$ cat config.mk
export PLATFORM = ihp-sg13g2
export DESIGN_NAME = irrig_ctrl_flat
export DESIGN_NICKNAME = d
export VERILOG_FILES = /design/src/rtl/irrig_pkg.sv /design/src/rtl/irrig_ctrl_if.sv /design/src/rtl/irrig_persist.sv /design/src/rtl/irrig_ctrl.sv /design/src/flat_wrapper.sv
export SDC_FILE = /design/constraint.sdc
export NUM_CORES = 1
export LEC_CHECK = 0
export BUFFER_PORTS_ARGS = -buffer_cell sg13g2_buf_2
export CAP_MARGIN = 20
export CORE_AREA = 20 20 83 86
export DETAILED_ROUTE_END_ITERATION = 16
export DIE_AREA = 0 0 103 106
export GPL_ROUTABILITY_DRIVEN = 0
export PLACE_DENSITY = 0.64
export SLEW_MARGIN = 20
export SYNTH_ARGS = -nofsm -noshare
export SYNTH_HDL_FRONTEND = slang
export SYNTH_SLANG_ARGS = --single-unit
$ cat constraint.sdc
create_clock -name C -period 1.4 [get_ports C]
set_input_delay 0.28 -clock C [delete_from_list [all_inputs] [get_ports C]]
set_output_delay 0.28 -clock C [all_outputs]
set_load 0.01 [all_outputs]
$ cat src/rtl/irrig_pkg.sv
// Shared types and constants for the irrigation controller.
// State codes are also the St output encoding.
package irrig_pkg;

  localparam int CNT_W = 8;

  localparam logic [3:0] DEF_LOW_TH  = 4'd4;
  localparam logic [3:0] DEF_HIGH_TH = 4'd11;

  typedef enum logic [1:0] {
    ST_IDLE  = 2'b00,
    ST_WATER = 2'b01,
    ST_SOAK  = 2'b10,
    ST_FAULT = 2'b11
  } irrig_state_e;

  typedef logic [CNT_W-1:0] cnt_t;

  // Counters stick at all-ones instead of wrapping.
  function automatic cnt_t sat_inc(input cnt_t v);
    return (v == '1) ? v : v + 1'b1;
  endfunction

endpackage

$ cat src/rtl/irrig_ctrl_if.sv
// Sample/control bundle between the irrigation controller and its environment.
// The slave modport is the controller side.
interface irrig_ctrl_if;

  logic       ce;
  logic [3:0] m;
  logic       ack;
  logic       pump;
  logic [1:0] st;
  logic       fault;

  modport master (
    output ce, m, ack,
    input  pump, st, fault
  );

  modport slave (
    input  ce, m, ack,
    output pump, st, fault
  );

endinterface

$ cat src/rtl/irrig_persist.sv
// Dry-sample persistence filter: reached pulses on the tick that completes
// PERSIST consecutive dry ticks.
module irrig_persist
  import irrig_pkg::*;
#(
  parameter int PERSIST = 3
) (
  input  logic clk,
  input  logic rst,
  input  logic tick,
  input  logic dry,
  input  logic clear,
  output logic reached
);

  localparam cnt_t PERSIST_C = cnt_t'(PERSIST);

  cnt_t cnt;
  cnt_t cnt_inc;

  assign cnt_inc = sat_inc(cnt);
  assign reached = tick && dry && !clear && (cnt_inc >= PERSIST_C);

  // Restarting after a hit keeps the count at zero while the FSM is away.
  always_ff @(posedge clk or posedge rst) begin
    if (rst) begin
      cnt <= '0;
    end else if (tick) begin
      if (clear || !dry || reached) begin
        cnt <= '0;
      end else if (cnt < PERSIST_C) begin
        cnt <= cnt_inc;
      end
    end
  end

endmodule

$ cat src/rtl/irrig_ctrl.sv
// Soil-moisture irrigation controller: IDLE / WATER / SOAK / FAULT.
// Define IRRIG_TIMEOUT_EN to add the watering timeout and the FAULT state.
module irrig_ctrl
  import irrig_pkg::*;
#(
  parameter logic [3:0] LOW_TH     = DEF_LOW_TH,
  parameter logic [3:0] HIGH_TH    = DEF_HIGH_TH,
  parameter int         PERSIST    = 3,
  parameter int         SOAK_TICKS = 8,
  parameter int         MAX_TICKS  = 20
) (
  input  logic         C,
  input  logic         Clr,
  irrig_ctrl_if.slave  bus
);

  localparam cnt_t SOAK_C = cnt_t'(SOAK_TICKS);

  irrig_state_e state;
  irrig_state_e state_next;
  cnt_t         cnt;
  cnt_t         cnt_inc;
  logic         dry;
  logic         wet;
  logic         reached;
  logic         pump_q;
  logic         pump_d;
  logic         fault_q;
  logic         fault_d;

  assign dry     = (bus.m <= LOW_TH);
  assign wet     = (bus.m >= HIGH_TH);
  assign cnt_inc = sat_inc(cnt);

  irrig_persist #(
    .PERSIST (PERSIST)
  ) u_persist (
    .clk     (C),
    .rst     (Clr),
    .tick    (bus.ce),
    .dry     (dry),
    .clear   (state != ST_IDLE),
    .reached (reached)
  );

`ifdef IRRIG_TIMEOUT_EN
  localparam cnt_t MAX_C = cnt_t'(MAX_TICKS);
`else
  logic unused_cfg;
  assign unused_cfg = ^{bus.ack, fault_q};
`endif

  // The shared run/soak counter restarts on every state change.
  always_ff @(posedge C or posedge Clr) begin
    if (Clr) begin
      state   <= ST_IDLE;
      cnt     <= '0;
      pump_q  <= 1'b0;
      fault_q <= 1'b0;
    end else if (bus.ce) begin
      state   <= state_next;
      cnt     <= (state_next != state) ? '0 : cnt_inc;
      pump_q  <= pump_d;
      fault_q <= fault_d;
    end
  end

  always_comb begin
    state_next = state;
    if (bus.ce) begin
      case (state)
        ST_IDLE: begin
          if (reached) state_next = ST_WATER;
        end
        ST_WATER: begin
          if (wet) begin
            state_next = ST_SOAK;
          end
`ifdef IRRIG_TIMEOUT_EN
          else if (cnt_inc == MAX_C) begin
            state_next = ST_FAULT;
          end
`endif
        end
        ST_SOAK: begin
          if (cnt_inc == SOAK_C) state_next = ST_IDLE;
        end
        ST_FAULT: begin
`ifdef IRRIG_TIMEOUT_EN
          if (bus.ack) state_next = ST_IDLE;
`else
          state_next = ST_IDLE;
`endif
        end
        default: state_next = ST_IDLE;
      endcase
    end
  end

  // Outputs are decoded from the next state so they register with it.
  always_comb begin
    pump_d  = (state_next == ST_WATER);
    fault_d = (state_next == ST_FAULT);
  end

  assign bus.pump = pump_q;
  assign bus.st   = state;
`ifdef IRRIG_TIMEOUT_EN
  assign bus.fault = fault_q;
`else
  assign bus.fault = 1'b0;
`endif

endmodule

$ cat src/flat_wrapper.sv
// flat-port wrapper written by rule: the top's interface ports become plain ports
module irrig_ctrl_flat import irrig_pkg::*;
#(
  parameter logic [3:0] LOW_TH     = DEF_LOW_TH,
  parameter logic [3:0] HIGH_TH    = DEF_HIGH_TH,
  parameter int         PERSIST    = 3,
  parameter int         SOAK_TICKS = 8,
  parameter int         MAX_TICKS  = 20
)
  (C, Clr, bus_ce, bus_m, bus_ack, bus_pump, bus_st, bus_fault);
  irrig_ctrl_if bus_i ();
  input  logic C;
  input  logic Clr;
  input wire logic [$bits(bus_i.ce)-1:0] bus_ce;
  input wire logic [$bits(bus_i.m)-1:0] bus_m;
  input wire logic [$bits(bus_i.ack)-1:0] bus_ack;
  output wire logic [$bits(bus_i.pump)-1:0] bus_pump;
  output wire logic [$bits(bus_i.st)-1:0] bus_st;
  output wire logic [$bits(bus_i.fault)-1:0] bus_fault;
  assign bus_i.ce = bus_ce;
  assign bus_i.m = bus_m;
  assign bus_i.ack = bus_ack;
  assign bus_pump = bus_i.pump;
  assign bus_st = bus_i.st;
  assign bus_fault = bus_i.fault;
  irrig_ctrl #(.LOW_TH(LOW_TH), .HIGH_TH(HIGH_TH), .PERSIST(PERSIST), .SOAK_TICKS(SOAK_TICKS), .MAX_TICKS(MAX_TICKS)) u_core (.C(C), .Clr(Clr), .bus(bus_i));
endmodule
-- Word-level counts from Yosys, hierarchy flattened
Index checks and enable logic that the tools add are counted.
- memory bits (read-only): 0
- register bits after elaboration: 19
- memories kept: 0
- bits in latches: 0
- bits in writable memories: 0
- output and inout port bits: 4
- add/subtract/negate cells: 2
- shift-type cells: 0
- div/mod/pow operators: 0
- reductions and logical operators: 11
- eq/ne operators: 8
- magnitude comparators: 4
- bitwise logic cells: 0
- multiplexer cells: 10
- multiply operators: 0
- operators with widths (cell ; number):
    8-bit 2-to-1 mux ; 5
    8-bit by 1-bit adder with 8-bit output (second input constant) ; 2
    8-bit equality test (second input constant) ; 2
    8-bit by 4-bit equality test with 1-bit output (second input constant) ; 1
    8-bit by 2-bit >= comparator with 1-bit output (second input constant) ; 1
    8-bit by 2-bit < comparator with 1-bit output (second input constant) ; 1
    2-bit 2-to-1 mux ; 4
    2-bit one-hot mux with 4 select lines ; 1
    2-bit by 1-bit equality test with 1-bit output (second input constant) ; 2
    2-bit equality test (second input constant) ; 2
    4-bit >= comparator (second input constant) ; 1
    4-bit by 3-bit less-or-equal comparator with 1-bit output (second input constant) ; 1
    2-bit nonzero test ; 2
    1-bit logical AND ; 3
    1-bit logical NOT ; 2
    2-bit logical NOT ; 1
    1-bit logical OR ; 2
    2-bit != test ; 1
    2-bit AND reduction ; 1

-- Logic depth before layout (Yosys ltp)
Gate-level depths: netlist (run 1).
- depth after elaboration: 9
- mapped depth: 5
- mapped depth without buffers: 4

-- Hierarchy
From an unflattened synthesis (run 1), not the netlist that was laid out.
- cell total of the unflattened synthesis: 119
- area total of the unflattened synthesis: 1874.2 um^2
- modules (own cells, without submodules) (module ; area each (um^2) ; seq. area each (um^2) ; instances ; cells each):
    irrig_ctrl ; 1141.2 ; 538.9 ; 1 ; 78
    irrig_persist ; 733.0 ; 391.9 ; 1 ; 41

-- Worst setup path before layout (run 1)
No wires, ideal clock.
- path kind: input to register
- start: input port bus_ce
- end: register u_core.cnt[0]
- setup slack: 0.401 ns
- required time: 1.280 ns
- library setup time: 0.120 ns
- stages on the path: 5
- path buffers: 1
- arrival time: 0.879 ns
- path through: buf_4 > inv_1 > nor2_1 > a221oi_1 > and3_1
- longest elaborated chain between the ends: 8
- ends and longest elaborated chain (what ; line ; text):
    from (decl) ; flat_wrapper.sv:14 ; input wire logic [$bits(bus_i.ce)-1:0] bus_ce;
    1-bit logical AND (3 in series) ; irrig_persist.sv:22 ; assign reached = tick && dry && !clear && (cnt_inc >= PERSIST_C);
    2-bit 2-to-1 mux ; irrig_ctrl.sv:73 ; if (reached) state_next = ST_WATER;
    2-bit one-hot mux with 4 select lines ; irrig_ctrl.sv:71 ; case (state)
    2-bit 2-to-1 mux ; irrig_ctrl.sv:70 ; if (bus.ce) begin
    2-bit != test ; irrig_ctrl.sv:62 ; cnt <= (state_next != state) ? '0 : cnt_inc;
    8-bit 2-to-1 mux ; irrig_ctrl.sv:62 ;
    to (signal assigned) ; irrig_ctrl.sv:62 ;
    to (decl) ; irrig_ctrl.sv:21 ; cnt_t cnt;
Several ways; a longest one is shown, not always the timed one.
A chain may end at the register's enable or synchronous reset.

-- Final worst setup path (run 1)
- start: register u_core.u_persist.cnt[3]
- end: register u_core.cnt[0]
- longest elaborated chain between the ends: 9
- elaborated cells on any way between the ends: 10
- classes of those cells: add/sub (1); order compare (1); eq/ne (2); mux (5); reduce/logical (1)
- ends and longest elaborated chain (what ; line ; text):
    from (decl) ; irrig_persist.sv:18 ; cnt_t cnt;
    from (signal assigned) ; irrig_persist.sv:32 ; cnt <= cnt_inc;
    8-bit by 1-bit adder with 8-bit output / 8-bit equality test (equally long branches) ; irrig_pkg.sv:21 ; return (v == '1) ? v : v + 1'b1;
    8-bit 2-to-1 mux (*) ; irrig_pkg.sv:21 ;
    8-bit by 2-bit >= comparator with 1-bit output (*) ; irrig_persist.sv:22 ;
    1-bit logical AND (*) ; irrig_persist.sv:22 ;
    2-bit 2-to-1 mux (*) ; irrig_ctrl.sv:73 ;
    2-bit one-hot mux with 4 select lines (*) ; irrig_ctrl.sv:71 ;
    2-bit 2-to-1 mux (*) ; irrig_ctrl.sv:70 ;
    2-bit != test (*) ; irrig_ctrl.sv:62 ;
    8-bit 2-to-1 mux (*) ; irrig_ctrl.sv:62 ;
Every way passes the cells marked *; elsewhere a longest branch is shown, timed or not.

==> results.json, run 1 <==
{
  "syn2layout_area_growth_pct": 7.37,
  "antenna_cells": 0,
  "p_leak_uw": 0.120,
  "core_region_area_um2": 3770,
  "p_clk_share_pct": 12.9,
  "yosysUniqueCellTypes": 24,
  "path_buf_inv": 0,
  "postSynthCellCount": 107,
  "syn_area_per_cell_um2": 16.8,
  "max_slew_margin_pct": 84.3,
  "fmax_ghz": 0.872,
  "worst_slack_ps": 253,
  "switching_share_pct": 21.8,
  "final_common_cell": "dfrbpq_1",
  "crit_slowest_cell": "a221oi_1",
  "grt_overflow": 0,
  "taps": 0,
  "grt_pass1_vias": 790,
  "cap_violations": 0,
  "synthTopCellsByArea": "dfrbpq_1 52%, nor2b_1 6.1%, and3_1 4.2%, a21oi_1 4.0%, nand3_1 4.0%",
  "hold_class": "reg -> reg",
  "dp_hpwl_um": 2020,
  "grt_pass1_wl_um": 4330,
  "cp_max_fo": 7,
  "synthesis.nets": 115,
  "port_buffers": 9,
  "worst_slew_pin_slew_ps": 394,
  "reg2reg_slack_ps": 250,
  "cts_buffer_depth": 2,
  "nNetsFinal": 132,
  "drt_first_pass_iters": 4,
  "cpLargestDelayFamily": "simple AND/OR/NAND/NOR gates",
  "period_share_pct": 81.9,
  "internal_power_uw": 1110,
  "outcome": "completed",
  "grt_max_degree": 9,
  "cts_tree": "built",
  "cts_inserted_buffers": 5,
  "drtIter0Drc": 72,
  "drv_fanout": 0,
  "cp_slowest_stage_delay_ps": 370,
  "via_count": 766,
  "antenna_found_initial": 0,
  "cts_root_buffer": "buf_2",
  "ant_nets": 0,
  "die_w_um": 103,
  "routed_wire_length_per_instance_um": 21.4,
  "worstPathArrival_ps": 1210,
  "critPathKind": "reg -> reg",
  "cts_hold_buf": 0,
  "drive_above_1_share_pct": 13.8,
  "crit_path_end_kind": "flop",
  "ys_warn_count": 1,
  "routed_wl_um": 2640,
  "post-place-ws_ps": 152,
  "final_hold_viol_count": 0,
  "seq_area_frac_synth_pct": 51.8,
  "p_sw_uw": 309,
  "ctsResizeCount": 0,
  "synth_area_um2": 1800,
  "combPwrFrac_pct": 16.2,
  "finalPower_uw": 1410,
  "grt_use_total_pct": 3.68,
  "period_minus_slack_ps": 1150,
  "io_pins": 12,
  "ir_drop_mv": 4.76,
  "p_per_area_nw_per_um2": 734,
  "path_clk_slew_ps": 50,
  "cts-htree-levels": 2,
  "dieHeight_um": 106,
  "crit_path_start_kind": "flop",
  "fin_skew_ps": 4.67,
  "finalSetupViolations": 0,
  "cp.required_ps": 1460,
  "ys_ff_latch": 19,
  "viasPerCell": 6.23,
  "finalSetupTns_ps": 0,
  "fin_cells": 123,
  "seqPwrFrac_pct": 70.9,
  "dp_cells": 117,
  "cp_cell_sequence": "nor4_2 > nand2_2 > a221oi_1 > and3_1",
  "synth_top_area_cell": "dfrbpq_1",
  "synth_top_area_share_pct": 51.8,
  "design.die.area_um2": 10900,
  "clock_latency_ps": 180,
  "route.detailed.drc": 0,
  "cts_sinks": 19,
  "slew_violations": 0,
  "fillers": 229,
  "rsz0062_at_grt": "false",
  "rows": 16,
  "layout_common_cells": "19 x dfrbpq_1, 14 x buf_2, 12 x nor2b_1",
  "cts_setup_buffers": 0,
  "start_util_pct": 47.6
}
-- path summary, 6_finish.rpt --
path | to | start | cells past startpoint
min reg2reg | u_core.u_persist.cnt[4] | u_core.u_persist.cnt[4] | 1
max reg2reg | u_core.cnt[0] | u_core.u_persist.cnt[3] | 4
max | u_core.cnt[0] | u_core.u_persist.cnt[3] | 4
min in group asynchronous | u_core.cnt[5] | Clr | 2
min | u_core.u_persist.cnt[4] | u_core.u_persist.cnt[4] | 1
max in group asynchronous | u_core.u_persist.cnt[7] | Clr | 3
-- sequential cells by signal (all words and copies together) (netlist names) --
register and count:
u_core.bus.pump 1, u_core.cnt 8, u_core.u_persist.cnt 8, u_core.bus.st 2
-- kinds of logic after synthesis --
family,synth area share (%)
flip-flops,51.8
AO/OA/AOI/OAI,12.0
other,0.404
buffers and inverters,3.54
AND/OR/NAND/NOR,32.2
-- power by group through the flow --
| stage | registers [uW] | logic (uW) | clock network, uW |
|---|---|---|---|
| 5_1_grt | 1020 | 257 | 208 |
| 3_5_place_dp | 1010 | 230 | 0 |
| 4_1_cts | 1000 | 232 | 188 |
| 2_1_floorplan | 994 | 181 | 0 |
| 6_report | 1000 | 229 | 182 |
| 3_3_place_gp | 1010 | 228 | 0 |
-- layout make-up --
class	count	area, um^2	area share, %
Multi-Input combinational cell	78	795	41.2
Timing Repair Buffer	14	118	6.11
Sequential cell	19	931	48.3
Tie cell	1	7.26	0.376
Clock buffer	5	45.4	2.35
Clock inverter	1	5.44	0.282
Inverter	5	27.2	1.41
-- through the flow --
stage	utilization [%]	hold slack, ps	area, um^2
2_1_floorplan	-	277	1800
3_3_place_gp	49.8	288	1880
3_5_place_dp	49.8	294	1880
4_1_cts	51.1	309	1930
5_1_grt	51.1	321	1930
6_report	51.1	306	1930
-- routing by layer --
metal | wire [um] | GRT usage, % | vias to the layer above
Metal2 | 1510 | 10.1 | 327
Metal5 | 0 | 0 | -
Metal3 | 1080 | 5.33 | 15
Metal1 | - | - | 424
Metal4 | 50 | 0 | 0
-- cells in the mapped netlist --
library cell,instances
and3_1,6
nand3b_1,2
and2_1,4
a21o_1,4
buf_1,3
nor3_2,1
nand2_1,3
and4_1,3
a21oi_1,8
or2_1,3
o21ai_1,7
buf_4,1
nand2b_1,1
tielo,1
nor4_2,1
a221oi_1,2
dfrbpq_1,19
nor2b_1,12
nor2_1,6
nand2_2,1
nor4_1,1
inv_1,5
nand3_1,8
nand4_1,5
Power figures use the tool's default switching activity.
==> run 2, diff against run 1 <==
==> constraint.sdc (replaced) <==
create_clock -name C -period 1.2 [get_ports C]
set_input_delay 0.24 -clock C [delete_from_list [all_inputs] [get_ports C]]
set_output_delay 0.24 -clock C [all_outputs]
set_load 0.01 [all_outputs]
==> results.json, run 2 (synthesis gave the netlist of run 1 again) <==
{
  "drtIter0Drc": 28,
  "switching_share_pct": 21.9,
  "cts_hold_buf": 0,
  "io_pins": 12,
  "clock_latency_ps": 190,
  "cts_setup_buffers": 0,
  "die_w_um": 103,
  "grt_use_total_pct": 3.86,
  "cts_sinks": 19,
  "cp_cell_sequence": "nor4_1 > and4_1 > a221oi_1 > buf_2 > and3_1",
  "taps": 0,
  "fin_cells": 125,
  "cts_inserted_buffers": 5,
  "via_count": 773,
  "cp_slowest_stage_delay_ps": 220,
  "hp-start": "u_core.u_persist.cnt[4]",
  "dp_cells": 118,
  "holdPathStages": 1,
  "layout_common_cells": "19 x dfrbpq_1, 16 x buf_2, 12 x nor2b_1",
  "dp_hpwl_um": 2040,
  "ir_drop_mv": 8.36,
  "internal_power_uw": 1290,
  "cap_violations": 0,
  "dieHeight_um": 106,
  "outcome": "completed",
  "p_sw_uw": 362,
  "drt_first_pass_iters": 4,
  "critPathKind": "reg -> reg",
  "design.die.area_um2": 10900,
  "rsz0062_at_grt": "false",
  "cts-htree-levels": 2,
  "crit_path_end_kind": "flop",
  "grt_overflow": 0,
  "seqPwrFrac_pct": 70.7,
  "cts_root_buffer": "buf_2",
  "finalSetupViolations": 0,
  "combPwrFrac_pct": 16.3,
  "crit_path_start_kind": "flop",
  "crit_slowest_cell": "dfrbpq_1",
  "period_minus_slack_ps": 1060,
  "reg2reg_slack_ps": 140,
  "grt_max_degree": 9,
  "hold_path_end": "u_core.u_persist.cnt[4]",
  "final_hold_viol_count": 0,
  "finalPower_uw": 1660,
  "hold_class": "reg -> reg",
  "antenna_found_initial": 0,
  "path_clk_slew_ps": 60,
  "path_buf_inv": 1,
  "viasPerCell": 6.18,
  "finalSetupTns_ps": 0,
  "route.detailed.drc": 0,
  "worstPathArrival_ps": 1140,
  "rows": 16,
  "port_buffers": 9,
  "drv_fanout": 0,
  "syn2layout_area_growth_pct": 8.38,
  "cp_max_fo": 7,
  "grt_pass1_vias": 800,
  "fin_area_um2": 1950,
  "metal2_usage_pct": 10.1,
  "cts_tree": "built",
  "fin_skew_ps": 3.09,
  "cts_buffer_depth": 2,
  "r2r_cells": 5,
  "fillers": 228,
  "cpLargestDelayFamily": "simple AND/OR/NAND/NOR gates",
  "slew_violations": 0,
  "p_clk_share_pct": 12.9,
  "placed_area_um2": 1890,
  "grtUsagemetal3_pct": 5.99,
  "fmax_ghz": 0.943,
  "grt_busiest_layer": "Metal2",
  "cp.required_ps": 1280,
  "period_share_pct": 88.4,
  "max_slew_margin_pct": 90.9,
  "drive_above_1_share_pct": 15.2,
  "reg2reg_from": "u_core.cnt[3]",
  "final_core_util_pct": 51.6,
  "routed_wire_length_per_instance_um": 21.2,
  "final_common_cell": "dfrbpq_1",
  "use_metal4_pct": 0,
  "grt_pass1_wl_um": 4530,
  "p_per_area_nw_per_um2": 850,
  "core_region_area_um2": 3770,
  "worst_slew_pin_slew_ps": 227,
  "ctsResizeCount": 0,
  "p_leak_uw": 0.119,
  "antenna_cells": 0,
  "start_util_pct": 47.6,
  "r2r-end": "u_core.cnt[0]",
  "routed_wl_um": 2660,
  "ant_nets": 0,
  "nNetsFinal": 134
}
[run 2: cell count changes in the layout (fill, tap and decap cells not counted)]
| cell | change |
|---|---|
| buf_2 | +2 |
[run 2: routing by layer]
| layer | wire [um] | up-vias |
|---|---|---|
| Metal1 | - | 426 |
| Metal2 | 1540 | 341 |
| Metal3 | 1100 | 6 |
| Metal4 | 16 | 0 |
| Metal5 | 0 | - |
[run 2: area by class of cell]
class / instances / area (um^2) / share of cell area, %
flip-flops and latches: 19 / 931 / 47.8
multi-input cells: 78 / 795 / 40.8
repair buffers: 16 / 136 / 6.99
clock buffers: 5 / 45.4 / 2.33
inverters: 5 / 27.2 / 1.40
tie cells: 1 / 7.26 / 0.373
clock inverters: 1 / 5.44 / 0.280
[run 2: worst max-delay path by stage]
| stage | from | to | depth (start not counted) |
|---|---|---|---|
| after global placement | bus_ce | u_core.cnt[0] | 5 |
| after detailed placement | bus_ce | u_core.cnt[0] | 5 |
| final | u_core.cnt[3] | u_core.cnt[0] | 5 |
| after CTS | u_core.u_persist.cnt[3] | u_core.cnt[0] | 4 |
| after global routing | u_core.cnt[3] | u_core.cnt[5] | 5 |
| after floorplan | u_core.u_persist.cnt[3] | u_core.cnt[0] | 4 |
[run 2: power groups by stage]
stage / clock (uW) / combinational, uW / sequential [uW]
floorplan: 0 / 211 / 1160
global placement: 0 / 269 / 1180
detailed placement: 0 / 270 / 1180
CTS: 222 / 273 / 1170
global route: 248 / 308 / 1190
finish: 214 / 271 / 1170
[run 2: per-stage QoR]
stage          hold WS, ps  worst slack (ps)
2_1_floorplan          277               231
3_3_place_gp           288             -13.8
3_5_place_dp           292              17.2
4_1_cts                308              8.56
5_1_grt                300              92.3
6_report               305               139
[run 2: worst reg2reg max path: stages (launching register included)]
cell      delay, ps
dfrbpq_1        220
nor4_1          220
and4_1          220
a221oi_1         70
buf_2           130
and3_1           80
==> run 3, diff against run 2 <==
--- a/config.mk
+++ b/config.mk
@@ -12,6 +12,7 @@
 export DIE_AREA = 0 0 103 106
 export GPL_ROUTABILITY_DRIVEN = 0
 export PLACE_DENSITY = 0.64
+export SETUP_SLACK_MARGIN = 0.4
 export SLEW_MARGIN = 20
 export SYNTH_ARGS = -nofsm -noshare
 export SYNTH_HDL_FRONTEND = slang
==> results.json, run 3 (synthesis gave the netlist of run 1 again) <==
{
  "outcome": "completed",
  "die_w_um": 103,
  "dp_hpwl_um": 2060,
  "grt_pass1_vias": 814,
  "route.detailed.drc": 0,
  "cp.required_ps": 1270,
  "ir_drop_mv": 5.55,
  "rsz0062_at_grt": "true",
  "cts_inserted_buffers": 5,
  "period_share_pct": 81.2,
  "cts_hold_buf": 0,
  "antenna_cells": 0,
  "p_per_area_nw_per_um2": 855,
  "layout_common_cells": "16 x buf_2, 16 x buf_1, 10 x nor2b_1, 10 x dfrbpq_2, 9 x dfrbpq_1",
  "reg2reg_slack_ps": 230,
  "fmax_ghz": 1.03,
  "drt_first_pass_iters": 4,
  "final_core_util_pct": 55.0,
  "final_hold_viol_count": 0,
  "routed_wire_length_per_instance_um": 21.6,
  "post-place-ws_ps": 98.1,
  "port_buffers": 9,
  "fin_cells": 136,
  "fin_skew_ps": 10.7,
  "hold_path_end": "u_core.cnt[6]",
  "fillers": 210,
  "path_clk_slew_ps": 60,
  "worstPathArrival_ps": 1040,
  "drv_fanout": 0,
  "cts_root_buffer": "buf_2",
  "worst_slack_ps": 225,
  "critPathKind": "reg -> reg",
  "cts_sinks": 19,
  "dieHeight_um": 106,
  "p_leak_uw": 0.116,
  "cap_violations": 0,
  "holdPathStages": 2,
  "finalSetupViolations": 0,
  "finalSetupTns_ps": 0,
  "syn2layout_area_growth_pct": 15.6,
  "cp_max_fo": 3,
  "core_region_area_um2": 3770,
  "grt_overflow": 0,
  "clock_latency_ps": 190,
  "routed_wl_um": 2930,
  "dp_cells": 119,
  "grt_pass1_wl_um": 4870,
  "nNetsFinal": 143,
  "crit_path_start_kind": "flop",
  "cts_buffer_depth": 2,
  "viasPerCell": 5.97,
  "rows": 16,
  "r2r_cells": 6,
  "drive_above_1_share_pct": 27.2,
  "reg2reg_from": "u_core.cnt[3]",
  "grt_use_total_pct": 4.09,
  "io_pins": 12,
  "hold_class": "in -> reg",
  "drtIter0Drc": 36,
  "r2r-end": "u_core.cnt[6]",
  "worst_slew_pin_slew_ps": 230,
  "max_slew_margin_pct": 90.8,
  "design.die.area_um2": 10900,
  "start_util_pct": 47.6,
  "grt_max_degree": 9,
  "ant_nets": 0,
  "taps": 0,
  "antenna_found_initial": 0,
  "cts-htree-levels": 2,
  "via_count": 812,
  "cts_tree": "built",
  "period_minus_slack_ps": 975,
  "slew_violations": 0,
  "crit_path_end_kind": "flop",
  "hp-start": "bus_ce"
}
[run 3: repair_timing]
action,in CTS,in global routing
setup buffers,6,3
resized for setup,10,5
pin swaps,5,6
endpoints found under the setup margin,14,14
endpoints found under the hold margin,0,0
[run 3: how the worst max path moves through the flow]
stage	start	to	slack, ps	cells past startpoint
after floorplan	u_core.u_persist.cnt[3]	u_core.cnt[3]	240	4
after global placement	bus_ce	u_core.cnt[3]	90	7
after detailed placement	bus_ce	u_core.cnt[3]	100	7
after CTS	u_core.u_persist.cnt[6]	u_core.cnt[3]	220	5
after global routing	u_core.u_persist.cnt[6]	u_core.cnt[5]	170	5
final	u_core.cnt[3]	u_core.cnt[6]	230	6
[run 3: where the power goes]
group / switching, uW / internal, uW
logic: 160 / 185
registers: 109 / 1080
clock network: 137 / 104
[run 3: stage by stage]
stage	cell area, um^2	total power [uW]	hold slack (ps)
global placement	1900	1460	289
floorplan	1810	1380	277
finish	2080	1780	261
global route	2080	1860	258
CTS	2040	1760	253
detailed placement	1900	1470	291
[run 3: layout make-up]
class | count | area, um^2 | area share [%]
clock inverter | 1 | 5.44 | 0.262
tie | 1 | 7.26 | 0.350
clock buffer | 7 | 59.9 | 2.88
multi-input combinational | 78 | 824 | 39.7
sequential | 19 | 949 | 45.7
inverter | 5 | 29.0 | 1.40
timing repair buffer | 25 | 201 | 9.70
[run 3: critical path: stages (launching register included)]
cell      delay [ps]
dfrbpq_2         210
nor4_2           170
and4_1           200
buf_1             80
buf_1             70
a21o_1           100
a221oi_1          30
[run 3: per-layer routing]
layer	part of all wire (%)	routed length (um)	track usage [%]	up-vias
Metal3	39	1130	5.63	10
Metal1	-	-	-	449
Metal2	60	1760	11.7	353
Metal4	1.4	41	0	0
Metal5	0	0	0	-
